### src/rtl/keyexp_ctrl_if.sv
// keyexp_ctrl_if
// Bundles the start/done handshake, the datapath select lines and the
// round-key strobes between the AES controller, keyexp_ctrl and the
// byte-serial key-expansion datapath.
//   start        cipher controller -> keyexp_ctrl, request a key schedule
//   abort        cipher controller -> keyexp_ctrl, only with KEYEXP_CTRL_ABORT_EN
//   key_req      external key byte must be on the datapath key input
//   input_sel    1 = load external key byte, 0 = recirculate
//   sbox_sel     1 = S-box fed from saved RotWord byte, 0 = shift-register tap
//   xor_sel      1 = word-chaining XOR at mid tap
//   last_sel     1 = S-box/Rcon XOR at output tap
//   round_count  expansion round 0..9
//   rcon_en      8'hFF on the first byte of a round
//   rk_valid     round-key byte leaving the datapath
//   rk_round     round-key index 1..10
//   busy         LOAD or EXPAND in progress
//   done         one-cycle completion pulse
// Macro: KEYEXP_CTRL_ABORT_EN adds the abort signal.

interface keyexp_ctrl_if;
    logic       start;
`ifdef KEYEXP_CTRL_ABORT_EN
    logic       abort;
`endif
    logic       key_req;
    logic       input_sel;
    logic       sbox_sel;
    logic       xor_sel;
    logic       last_sel;
    logic [3:0] round_count;
    logic [7:0] rcon_en;
    logic       rk_valid;
    logic [3:0] rk_round;
    logic       busy;
    logic       done;

    // Cipher-controller side
    modport master (
        output start,
`ifdef KEYEXP_CTRL_ABORT_EN
        output abort,
`endif
        input  key_req, input_sel, sbox_sel, xor_sel, last_sel,
        input  round_count, rcon_en, rk_valid, rk_round, busy, done
    );

    // Sequencer side
    modport slave (
        input  start,
`ifdef KEYEXP_CTRL_ABORT_EN
        input  abort,
`endif
        output key_req, input_sel, sbox_sel, xor_sel, last_sel,
        output round_count, rcon_en, rk_valid, rk_round, busy, done
    );
endinterface

### src/rtl/keyexp_ctrl.sv
// keyexp_ctrl
// Sequencer for the byte-serial AES-128 key-expansion datapath: a 16-cycle
// key load followed by ten 16-cycle expansion rounds, then a one-cycle DONE.
// Ports:
//   i_clk   system clock, rising edge
//   i_rst   synchronous active-high reset
//   bus     keyexp_ctrl_if.slave (handshake, selects, round-key strobes)
// Macro: KEYEXP_CTRL_ABORT_EN enables bus.abort (return to IDLE from any
// active state; abort beats start in IDLE).
//
// state  | meaning
// -------+-----------------------------------------------------------
// IDLE   | waiting for start, all outputs 0
// LOAD   | 16 cycles shifting the external key bytes in
// EXPAND | 10 rounds x 16 cycles, round-key bytes leaving the datapath
// DONE   | single cycle, done pulse; start here restarts immediately

module keyexp_ctrl (
    input  logic           i_clk,
    input  logic           i_rst,
    keyexp_ctrl_if.slave   bus
);

    typedef enum logic [1:0] {
        S_IDLE   = 2'd0,
        S_LOAD   = 2'd1,
        S_EXPAND = 2'd2,
        S_DONE   = 2'd3
    } state_t;

    state_t     r_state;
    logic [3:0] r_byte;
    logic [3:0] r_round;

    state_t     w_state_nxt;
    logic [3:0] w_byte_nxt;
    logic [3:0] w_round_nxt;
    logic       w_abort;

`ifdef KEYEXP_CTRL_ABORT_EN
    assign w_abort = bus.abort;
`else
    assign w_abort = 1'b0;
`endif

    always_ff @(posedge i_clk) begin
        if (i_rst) begin
            r_state <= S_IDLE;
            r_byte  <= 4'd0;
            r_round <= 4'd0;
        end else begin
            r_state <= w_state_nxt;
            r_byte  <= w_byte_nxt;
            r_round <= w_round_nxt;
        end
    end

    // Counters are cleared whenever the FSM leaves an active state so that
    // IDLE/DONE always sit at c=0, r=0.
    always_comb begin
        w_state_nxt = r_state;
        w_byte_nxt  = r_byte;
        w_round_nxt = r_round;
        case (r_state)
            S_IDLE: begin
                w_byte_nxt  = 4'd0;
                w_round_nxt = 4'd0;
                if (bus.start && !w_abort)
                    w_state_nxt = S_LOAD;
            end
            S_LOAD: begin
                if (w_abort) begin
                    w_state_nxt = S_IDLE;
                    w_byte_nxt  = 4'd0;
                end else if (r_byte == 4'd15) begin
                    w_state_nxt = S_EXPAND;
                    w_byte_nxt  = 4'd0;
                    w_round_nxt = 4'd0;
                end else begin
                    w_byte_nxt  = r_byte + 4'd1;
                end
            end
            S_EXPAND: begin
                if (w_abort) begin
                    w_state_nxt = S_IDLE;
                    w_byte_nxt  = 4'd0;
                    w_round_nxt = 4'd0;
                end else if (r_byte == 4'd15) begin
                    w_byte_nxt = 4'd0;
                    if (r_round == 4'd9) begin
                        w_state_nxt = S_DONE;
                        w_round_nxt = 4'd0;
                    end else begin
                        w_round_nxt = r_round + 4'd1;
                    end
                end else begin
                    w_byte_nxt = r_byte + 4'd1;
                end
            end
            S_DONE: begin
                w_byte_nxt  = 4'd0;
                w_round_nxt = 4'd0;
                if (bus.start && !w_abort)
                    w_state_nxt = S_LOAD;
                else
                    w_state_nxt = S_IDLE;
            end
            default: begin
                w_state_nxt = S_IDLE;
                w_byte_nxt  = 4'd0;
                w_round_nxt = 4'd0;
            end
        endcase
    end

    // Moore output decode from registers only.
    always_comb begin
        bus.key_req     = 1'b0;
        bus.input_sel   = 1'b0;
        bus.sbox_sel    = 1'b0;
        bus.xor_sel     = 1'b0;
        bus.last_sel    = 1'b0;
        bus.round_count = 4'd0;
        bus.rcon_en     = 8'h00;
        bus.rk_valid    = 1'b0;
        bus.rk_round    = 4'd0;
        bus.busy        = 1'b0;
        bus.done        = 1'b0;
        case (r_state)
            S_LOAD: begin
                bus.key_req   = 1'b1;
                bus.input_sel = 1'b1;
                bus.busy      = 1'b1;
            end
            S_EXPAND: begin
                bus.last_sel    = (r_byte <= 4'd3);
                bus.sbox_sel    = (r_byte == 4'd3);
                bus.xor_sel     = (r_byte >= 4'd12);
                bus.rcon_en     = (r_byte == 4'd0) ? 8'hFF : 8'h00;
                bus.round_count = r_round;
                bus.rk_valid    = 1'b1;
                bus.rk_round    = r_round + 4'd1;
                bus.busy        = 1'b1;
            end
            S_DONE: begin
                bus.done = 1'b1;
            end
            default: begin
            end
        endcase
    end

endmodule

### src/flat_wrapper.sv
// flat-port wrapper written by rule: the top's interface ports become plain ports
module keyexp_ctrl_flat 
  (i_clk, i_rst, bus_start, bus_key_req, bus_input_sel, bus_sbox_sel, bus_xor_sel, bus_last_sel, bus_round_count, bus_rcon_en, bus_rk_valid, bus_rk_round, bus_busy, bus_done);
  keyexp_ctrl_if bus_i ();
  input  logic i_clk;
  input  logic i_rst;
  input wire logic [$bits(bus_i.start)-1:0] bus_start;
  output wire logic [$bits(bus_i.key_req)-1:0] bus_key_req;
  output wire logic [$bits(bus_i.input_sel)-1:0] bus_input_sel;
  output wire logic [$bits(bus_i.sbox_sel)-1:0] bus_sbox_sel;
  output wire logic [$bits(bus_i.xor_sel)-1:0] bus_xor_sel;
  output wire logic [$bits(bus_i.last_sel)-1:0] bus_last_sel;
  output wire logic [$bits(bus_i.round_count)-1:0] bus_round_count;
  output wire logic [$bits(bus_i.rcon_en)-1:0] bus_rcon_en;
  output wire logic [$bits(bus_i.rk_valid)-1:0] bus_rk_valid;
  output wire logic [$bits(bus_i.rk_round)-1:0] bus_rk_round;
  output wire logic [$bits(bus_i.busy)-1:0] bus_busy;
  output wire logic [$bits(bus_i.done)-1:0] bus_done;
  assign bus_i.start = bus_start;
  assign bus_key_req = bus_i.key_req;
  assign bus_input_sel = bus_i.input_sel;
  assign bus_sbox_sel = bus_i.sbox_sel;
  assign bus_xor_sel = bus_i.xor_sel;
  assign bus_last_sel = bus_i.last_sel;
  assign bus_round_count = bus_i.round_count;
  assign bus_rcon_en = bus_i.rcon_en;
  assign bus_rk_valid = bus_i.rk_valid;
  assign bus_rk_round = bus_i.rk_round;
  assign bus_busy = bus_i.busy;
  assign bus_done = bus_i.done;
  keyexp_ctrl u_core (.i_clk(i_clk), .i_rst(i_rst), .bus(bus_i));
endmodule
### config.mk
export PLATFORM = ihp-sg13g2
export DESIGN_NAME = keyexp_ctrl_flat
export DESIGN_NICKNAME = d
export VERILOG_FILES = /design/src/rtl/keyexp_ctrl_if.sv /design/src/rtl/keyexp_ctrl.sv /design/src/flat_wrapper.sv
export SDC_FILE = /design/constraint.sdc
export NUM_CORES = 1
export LEC_CHECK = 0
export ABC_AREA = 1
export ABC_CLOCK_PERIOD_IN_PS = 800
export BUFFER_PORTS_ARGS = -buffer_cell sg13g2_buf_2
export CELL_PAD_IN_SITES_DETAIL_PLACEMENT = 0
export CELL_PAD_IN_SITES_GLOBAL_PLACEMENT = 1
export CORE_AREA = 17 17 80 83
export CTS_CLUSTER_DIAMETER = 30
export DETAILED_ROUTE_END_ITERATION = 10
export DIE_AREA = 0 0 97 100
export GPL_ROUTABILITY_DRIVEN = 0
export GPL_TIMING_DRIVEN = 0
export PLACE_DENSITY_LB_ADDON = 0.1
export SLEW_MARGIN = 5
export SYNTH_ARGS = -nofsm -noshare
export SYNTH_HDL_FRONTEND = slang
export SYNTH_SLANG_ARGS = --single-unit
export TNS_END_PERCENT = 100
### constraint.sdc
create_clock -name i_clk -period 0.8 [get_ports i_clk]
set_input_delay 0.04 -clock i_clk [delete_from_list [all_inputs] [get_ports i_clk]]
set_output_delay 0.04 -clock i_clk [all_outputs]
set_load 0.02 [all_outputs]
==> results.yml, run 1 <==
status:
  outcome: "finished with violations"
  violations: "negative setup slack"
sta:
  worstMarginPinSlew_ns: 0.1442
  finalClockSkew_ns: 0.004074
  period_needed_ns: 1.008
  period_share: 1.260
  rsz0062_at_grt: "true"
  slew_headroom: 0.9425
  finalMaxSlewViolations: 0
  hold_viol: 0
  max_freq_mhz: 992.0
  fanout_violations: 0
  setup_ws_ns: -0.2081
  setup_violations: 31
route:
  vias_per_cell: 4.365
  drtIter0Drc: 47
  drt-total-wl_microns: 2963
  routedWlPerCell_microns: 17.43
  drt_pass1_iterations: 3
  drtAntennaViolNets: 0
  route.detailed.drc: 0
  vias: 742
clocking:
  cts_tree: "built"
  cts_root_buf: "buf_2"
  clock_latency_ns: 0.17
  clock_path_buffers: 2
  htree_levels: 1
  cts_buffers: 3
  clk_pin_slew_ns: 0.07
  cts_sinks: 10
floorplan:
  initial_core_util: 0.3327
  nWellTaps: 0
  die_y_microns: 100
  std_cell_rows: 16
  io_pins: 27
  die_area_sq_mm: 0.009700
  die_w_microns: 97
  core-area_sq_mm: 0.003774
pwr:
  p_switching_mw: 0.1938
  pwr-share-comb: 0.130
  power.share.sequential: 0.673
  swShare: 0.1871
  p_int_mw: 0.8418
  ir_drop_mv: 3.329
  total_leakage_power_nw: 118.7
  power_density_mw_per_mm2: 490.4
  clockPowerShare: 0.197
  p_total_mw: 1.036
placed_design:
  dp_hpwl_microns: 2157
  io_buffers: 26
  dp_cells: 143
finish:
  final.fill_count: 235
  area_growth_pct: 68.21
  instances_no_fill: 170
  drive_gt1_frac: 0.4353
  layout_commonest_cell: "buf_2"
  nets: 174
  antenna_cells: 0
  multi_input_area_sq_um: 633.2
  final_cell_mix: "buf_2 (25), nand2_1 (23), buf_1 (20)"
  regArea_sq_um: 495.3
global_route:
  grt_pass1_vias: 767
  grt_overflow: 0
  grt_pass1_wl_microns: 4586
  antenna_found_initial: 0
  grt_usage: 0.04446
  grt_max_degree: 9
hold_path:
  min_path_cells: 4
  hold-path-endpoint: "u_core.r_round[3]"
  min-delay-start: "i_rst"
  hp-class: "in -> reg"
yosys:
  yosysSeqAreaShare: 0.3902
  synth_top_area_cell: "dfrbpq_1"
  ys.warnings.count: 1
  syn_area_sq_mm: 0.001256
  syn_inst: 107
  syn_area_per_cell_sq_um: 11.73
  synth_top_area_frac: 0.3902
  synth-seq-cells: 10
  netlist_top_cells_area: "dfrbpq_1 (39%), nand2_1 (14%), nor2_1 (9.8%), inv_1 (6.9%), buf_1 (5.8%)"
  synth.distinct_cells: 18
setup_path:
  slowest_delay_ns: 0.22
  path_cells: "inv_4 -> nor2_2 -> nand3_1 -> nor2b_2 -> buf_2 -> buf_8"
  arrival_ns: 0.97
  path_class: "reg -> out"
  r2r_cells: 8
  critPathMaxFanout: 8
  reg2reg_slack_ns: -0.15
  r2r_start: "u_core.r_state[1]"
  worstSetupEndpointType: "output pin"
  required_ns: 0.76
  critPathSlowestCell: "dfrbpq_2"
  start_kind: "register"
  rr_endpoint: "u_core.r_byte[1]"
run:
  cap_violations: 0
[synthesized netlist by cell type (all sizes together)]
cell,n
nand2,28
nor2,22
inv,18
buf,10
dfrbpq,10
a21oi,8
nand3,3
nor2b,2
nor3,2
and2,1
o21ai,1
tiehi,1
xor2,1
[critical path, delay by kind of cell, from the launching register on]
kind          cells  cell delay (ns)
flops             1             0.22
buf+inv           3             0.24
simple gates      3             0.33
[power groups by stage]
stage / clock [mW] / combinational [mW] / sequential, mW
global route: 0.239 / 0.148 / 0.695
finish: 0.204 / 0.134 / 0.697
CTS: 0.217 / 0.111 / 0.695
global placement: 0 / 0.0917 / 0.711
detailed placement: 0 / 0.0916 / 0.712
floorplan: 0 / 0.0659 / 0.710
[cells by family after synthesis]
kind of cell,synth area share
AND/OR/NAND/NOR,0.3815
XOR/XNOR,0.01156
flip-flops,0.3902
other,0.005780
AO/OA/AOI/OAI,0.06936
buffers and inverters,0.1416
[flip-flops by register name (all words and copies together), names as in the netlist]
signal,cells
u_core.r_byte,4
u_core.r_round,4
u_core.r_state,2
[per-layer routing]
metal	routed length [microns]	track usage	share of wire
Metal5	0	0	0
Metal4	21	0	0.0071
Metal3	1162	0.06874	0.39
Metal2	1779	0.1161	0.60
[how the worst max path moves through the flow]
stage | slack [ns] | from | endpoint
final | -0.21 | u_core.r_state[1] | bus_rcon_en[1]
after CTS | -0.22 | u_core.r_state[1] | bus_rcon_en[3]
after global routing | -0.34 | u_core.r_state[1] | bus_rcon_en[1]
after global placement | -0.19 | u_core.r_state[1] | bus_rcon_en[3]
after detailed placement | -0.20 | u_core.r_state[1] | bus_rcon_en[3]
after floorplan | -0.14 | u_core.r_state[1] | bus_rcon_en[1]
[metrics by stage]
| stage | TNS [ns] | worst slack, ns | area (sq um) | hold slack [ns] | util |
|---|---|---|---|---|---|
| floorplan | -1.098 | -0.1366 | 1344 | 0.09268 | - |
| global placement | -1.992 | -0.1851 | 1580 | 0.1848 | 0.4188 |
| detailed placement | -2.190 | -0.2041 | 1588 | 0.1845 | 0.4207 |
| CTS | -3.764 | -0.2203 | 1952 | 0.08844 | 0.5173 |
| global route | -7.243 | -0.3353 | 2112 | 0.1029 | 0.5596 |
| finish | -4.073 | -0.2081 | 2112 | 0.09842 | 0.5596 |
[what timing repair did]
action	in CTS	in global routing
hold buffers	1	0
setup endpoints to repair	29	33
pin swaps	7	4
gates resized for setup	28	14
hold endpoints to repair	1	0
setup buffers	16	11
gates cloned	0	0
[layout make-up]
class	instances	area share
multi-input combinational	68	0.2998
inverter	18	0.05069
timing repair buffer	52	0.3299
clock buffer	4	0.01632
buffer	8	0.03436
tie	10	0.03436
sequential	10	0.2345
Power figures use the tool's default switching activity.
==> run 2: changes to the inputs <==
--- a/config.mk
+++ b/config.mk
@@ -11,6 +11,7 @@
 export CELL_PAD_IN_SITES_DETAIL_PLACEMENT = 0
 export CELL_PAD_IN_SITES_GLOBAL_PLACEMENT = 1
 export CORE_AREA = 17 17 80 83
+export CTS_BUF_LIST = sg13g2_buf_8
 export CTS_CLUSTER_DIAMETER = 30
 export DETAILED_ROUTE_END_ITERATION = 10
 export DIE_AREA = 0 0 97 100
==> constraint.sdc (replaced) <==
create_clock -name i_clk -period 0.8 [get_ports i_clk]
set_input_delay 0.04 -clock i_clk [delete_from_list [all_inputs] [get_ports i_clk]]
set_output_delay 0.04 -clock i_clk [all_outputs]
set_load 0.1 [all_outputs]
==> run 2 against run 1 <==
Effect of this change: the flow still finishes with violations (negative setup slack); fmax is 3.9% higher; sequential power is 1% higher; non-clock buffer count is 6 higher; power is 31% higher; global-route usage is 0.72 points higher; register-to-register slack hardly changed; largest cell class unchanged.
==> results.yml, run 2 (synthesis results as in run 1) <==
sta:
  finalMaxSlewViolations: 0
  slew_headroom: 0.9340
  period_share: 1.213
  setup_ws_ns: -0.1702
  period_needed_ns: 0.9702
  rsz0062_at_grt: "true"
  finalClockSkew_ns: 0.002590
  setup_violations: 32
  hold_viol: 0
  timing.hold.ws_ns: 0.06054
  fin_tns_setup_ns: -3.365
  fanout_violations: 0
  worstMarginPinSlew_ns: 0.1656
  max_freq_mhz: 1031
clocking:
  cts_buffers: 3
  clk_pin_slew_ns: 0.03
  clock_latency_ns: 0.13
  htree_levels: 1
  cts_root_buf: "buf_8"
  cts_sinks: 10
  cts_tree: "built"
  cts_hold_buf: 0
  clock_path_buffers: 2
setup_path:
  path_cells: "inv_4 -> nor2_2 -> nand3_1 -> nor2b_2 -> buf_8 -> buf_8 -> buf_16"
  critPathMaxFanout: 8
  critPathSlowestCell: "dfrbpq_2"
  start_kind: "register"
  worstSetupEndpointType: "output pin"
  path_class: "reg -> out"
  required_ns: 0.76
  worst-path-buf-inv: 4
  cp_common_cell: "buf_8"
  arrival_ns: 0.93
  crit_family: "buffers and inverters"
  slowest_delay_ns: 0.21
floorplan:
  nWellTaps: 0
  std_cell_rows: 16
  io_pins: 27
  core-area_sq_mm: 0.003774
  die_w_microns: 97
  die_area_sq_mm: 0.009700
  initial_core_util: 0.3327
  die_y_microns: 100
pwr:
  power_density_mw_per_mm2: 458.0
  total_leakage_power_nw: 97.96
  ir_drop_mv: 4.016
  p_total_mw: 1.362
route:
  route.detailed.drc: 0
  drt_pass1_iterations: 4
  routedWlPerCell_microns: 20.69
  drt-total-wl_microns: 3620
  vias: 809
  drtAntennaViolNets: 0
  drtIter0Drc: 50
  vias_per_cell: 4.623
hold_path:
  hp-class: "in -> reg"
global_route:
  grt_util_metal4: 0
  grt_max_degree: 9
  gr-usage-metal3: 0.07026
  grt_pass1_vias: 816
  grt_overflow: 0
  grt.busiest_layer: "Metal2"
  grt_pass1_wl_microns: 5256
  antenna_found_initial: 0
  metal2_usage: 0.1486
  grt_usage: 0.05170
placed_design:
  io_buffers: 26
  placed_cell_area_sq_mm: 0.001664
  dp_hpwl_microns: 2202
  dp_cells: 143
  pre_cts_slack_ns: -0.3389
finish:
  fin_util: 0.7880
  antenna_cells: 0
  final_cell_mix: "buf_8 (25), nand2_1 (20), buf_16 (18)"
  instances_no_fill: 175
  layout_commonest_cell: "buf_8"
  reg_top3: "u_core.r_byte x4, u_core.r_round x4, u_core.r_state x2"
  drive_gt1_frac: 0.5257
  area_growth_pct: 136.8
  final_area_sq_mm: 0.002974
  nets: 180
status:
  outcome: "finished with violations"
  violations: "negative setup slack"
run:
  cap_violations: 0
-- run 2: timing repair --
| item | 4_1_cts | 5_1_grt |
|---|---|---|
| endpoints found under the setup margin | 32 | 34 |
| gates resized for setup | 71 | 33 |
| setup buffers | 25 | 6 |
| pin swaps | 9 | 9 |
-- run 2: area by class of cell --
cell class | count | area [sq um]
inverters | 18 | 130.6
flip-flops and latches | 10 | 497.1
repair buffers | 58 | 1363
clock buffers | 3 | 70.76
multi-input cells | 68 | 651.4
fillers | 160 | 800.2
plain buffers | 8 | 188.7
tie cells | 10 | 72.58
-- run 2: worst paths after layout --
path	startpoint	to	slack, ns	depth (start not counted)
setup reg to reg	u_core.r_state[1]	u_core.r_round[3]	-0.16	7
hold / removal	i_rst	u_core.r_state[1]	0.06	2
hold reg to reg	u_core.r_byte[0]	u_core.r_byte[0]	0.30	1
setup / recovery	u_core.r_state[1]	bus_rcon_en[4]	-0.17	7
-- run 2: metal layers --
layer,vias to the layer above,routed length [microns]
Metal1,450,-
Metal2,355,2264
Metal3,4,1350
Metal4,0,6
Metal5,-,0
-- run 2: power breakdown --
group          switching [mW]  internal (mW)
clock network           0.135          0.276
registers             0.00879          0.696
logic                   0.134          0.112
total                   0.277           1.08
==> run 3: changes to the inputs <==
--- a/config.mk
+++ b/config.mk
@@ -18,6 +18,7 @@
 export GPL_ROUTABILITY_DRIVEN = 0
 export GPL_TIMING_DRIVEN = 0
 export PLACE_DENSITY_LB_ADDON = 0.1
+export SKIP_LAST_GASP = 1
 export SLEW_MARGIN = 5
 export SYNTH_ARGS = -nofsm -noshare
 export SYNTH_HDL_FRONTEND = slang
==> run 3 against run 2 <==
Effect of this change: the run still ends with negative setup slack unresolved; worst hold slack about the same; core utilization down 2.5 points; die area unchanged; non-clock buffer count up 5; via count grew 0.37%; final cell count increased by 2.9%; worst setup slack improved by 0.0021 ns; power decreased by 0.10%; combinational power hardly changed; critical endpoint is now bus_rcon_en[3]; largest power group unchanged.
==> results.yml, run 3 (synthesis results as in run 1) <==
global_route:
  grt_overflow: 0
  grt_usage: 0.04992
  grt_pass1_wl_microns: 5097
  grt_max_degree: 9
  antenna_found_initial: 0
  grt_pass1_vias: 825
setup_path:
  r2r_cells: 7
  r2r_start: "u_core.r_state[1]"
  worstSetupEndpointType: "output pin"
  path_class: "reg -> out"
  path_cells: "inv_4 -> nor2_2 -> nand3_1 -> nor2b_2 -> buf_8 -> buf_2 -> buf_8"
  cp_common_cell: "buf_8"
  critPathMaxFanout: 8
  required_ns: 0.76
  crit_start: "u_core.r_state[1]"
  arrival_ns: 0.93
  critPathSlowestCell: "dfrbpq_2"
  start_kind: "register"
  slowest_delay_ns: 0.21
status:
  violations: "negative setup slack"
  outcome: "finished with violations"
sta:
  fanout_violations: 0
  worstMarginPinSlew_ns: 0.1731
  rsz0062_at_grt: "true"
  slew_headroom: 0.9310
  setup_violations: 32
  period_share: 1.210
  hold_viol: 0
  max_freq_mhz: 1033
  timing.hold.ws_ns: 0.06033
  period_needed_ns: 0.9682
  fin_tns_setup_ns: -3.619
  finalMaxSlewViolations: 0
  setup_ws_ns: -0.1682
  finalClockSkew_ns: 0.001370
placed_design:
  dp_hpwl_microns: 2202
  io_buffers: 26
  dp_cells: 143
finish:
  layout_commonest_cell: "buf_8"
  drive_gt1_frac: 0.5111
  nets: 185
  reg_top3: "u_core.r_byte x4, u_core.r_round x4, u_core.r_state x2"
  final_cell_mix: "buf_8 (26), buf_1 (21), nand2_1 (20)"
  area_growth_pct: 129.3
  fin_util: 0.7630
  instances_no_fill: 180
  antenna_cells: 0
  final.fill_count: 165
route:
  vias: 812
  vias_per_cell: 4.511
  route.detailed.drc: 0
  drtIter0Drc: 36
  drt-total-wl_microns: 3618
  drt_pass1_iterations: 4
  drtAntennaViolNets: 0
  routedWlPerCell_microns: 20.10
pwr:
  ir_drop_mv: 4.672
  power_density_mw_per_mm2: 472.5
  total_leakage_power_nw: 99.90
  p_total_mw: 1.360
clocking:
  clock_path_buffers: 2
  cts_buffers: 3
  clock_latency_ns: 0.12
  cts_root_buf: "buf_8"
  cts_tree: "built"
  htree_levels: 1
  clk_pin_slew_ns: 0.03
  cts_sinks: 10
  cts_hold_buf: 0
hold_path:
  min_path_cells: 2
  min-delay-start: "i_rst"
  hp-class: "in -> reg"
floorplan:
  die_area_sq_mm: 0.009700
  core-area_sq_mm: 0.003774
  std_cell_rows: 16
  die_y_microns: 100
  io_pins: 27
  initial_core_util: 0.3327
  nWellTaps: 0
  die_w_microns: 97
run:
  cap_violations: 0
==> run 3: cell types whose count changed in the layout (fill, tap and decap cells not counted) <==
cell and delta:
buf_1 +4, inv_1 +1, buf_2 +4, buf_16 -4, inv_2 -1, buf_8 +1
==> run 3: critical path: cells and delay by family, from the launching register on <==
| kind | cells | cell delay (ns) |
|---|---|---|
| buffers and inverters | 4 | 0.31 |
| flip-flops | 1 | 0.21 |
| AND/OR/NAND/NOR | 3 | 0.27 |
==> run 3: cell type report <==
type,count,area [sq um],share of cell area
Buffer,8,130.6,0.04537
Clock buffer,3,70.76,0.02457
Sequential cell,10,497.1,0.1727
Multi-Input combinational cell,68,651.4,0.2262
Timing Repair Buffer,63,1328,0.4612
Inverter,18,128.8,0.04474
Tie cell,10,72.58,0.02520
==> run 3: path summary, 6_finish.rpt <==
check | to | slack, ns
setup / recovery | bus_rcon_en[3] | -0.17
hold reg to reg | u_core.r_byte[0] | 0.30
hold / removal | u_core.r_state[1] | 0.06
setup reg to reg | u_core.r_round[3] | -0.16
==> run 3: repair_timing <==
item | CTS | global route
endpoints found under the hold margin | 0 | 0
setup buffers | 25 | 11
setup endpoints to repair | 32 | 34
gates resized for setup | 67 | 28
pin swaps | 9 | 10
==> run 3: where the power goes <==
group	internal [mW]	switching, mW	total [mW]
clock	0.276	0.133	0.409
sequential	0.696	0.00875	0.705
combinational	0.112	0.134	0.246
total	1.08	0.276	1.36
==> run 3: metal layers <==
layer | up-vias | wire (microns) | GRT usage
Metal3 | 14 | 1342 | 0.07102
Metal5 | - | 0 | 0
Metal2 | 340 | 2197 | 0.1391
Metal4 | 0 | 78 | 0
Metal1 | 458 | - | -
==> run 3: through the flow <==
| stage | worst slack [ns] | cell area [sq um] |
|---|---|---|
| floorplan | -0.8931 | 1421 |
| global placement | -0.3045 | 1657 |
| detailed placement | -0.3389 | 1664 |
| CTS | -0.1622 | 2442 |
| global route | -0.2371 | 2879 |
| finish | -0.1682 | 2879 |
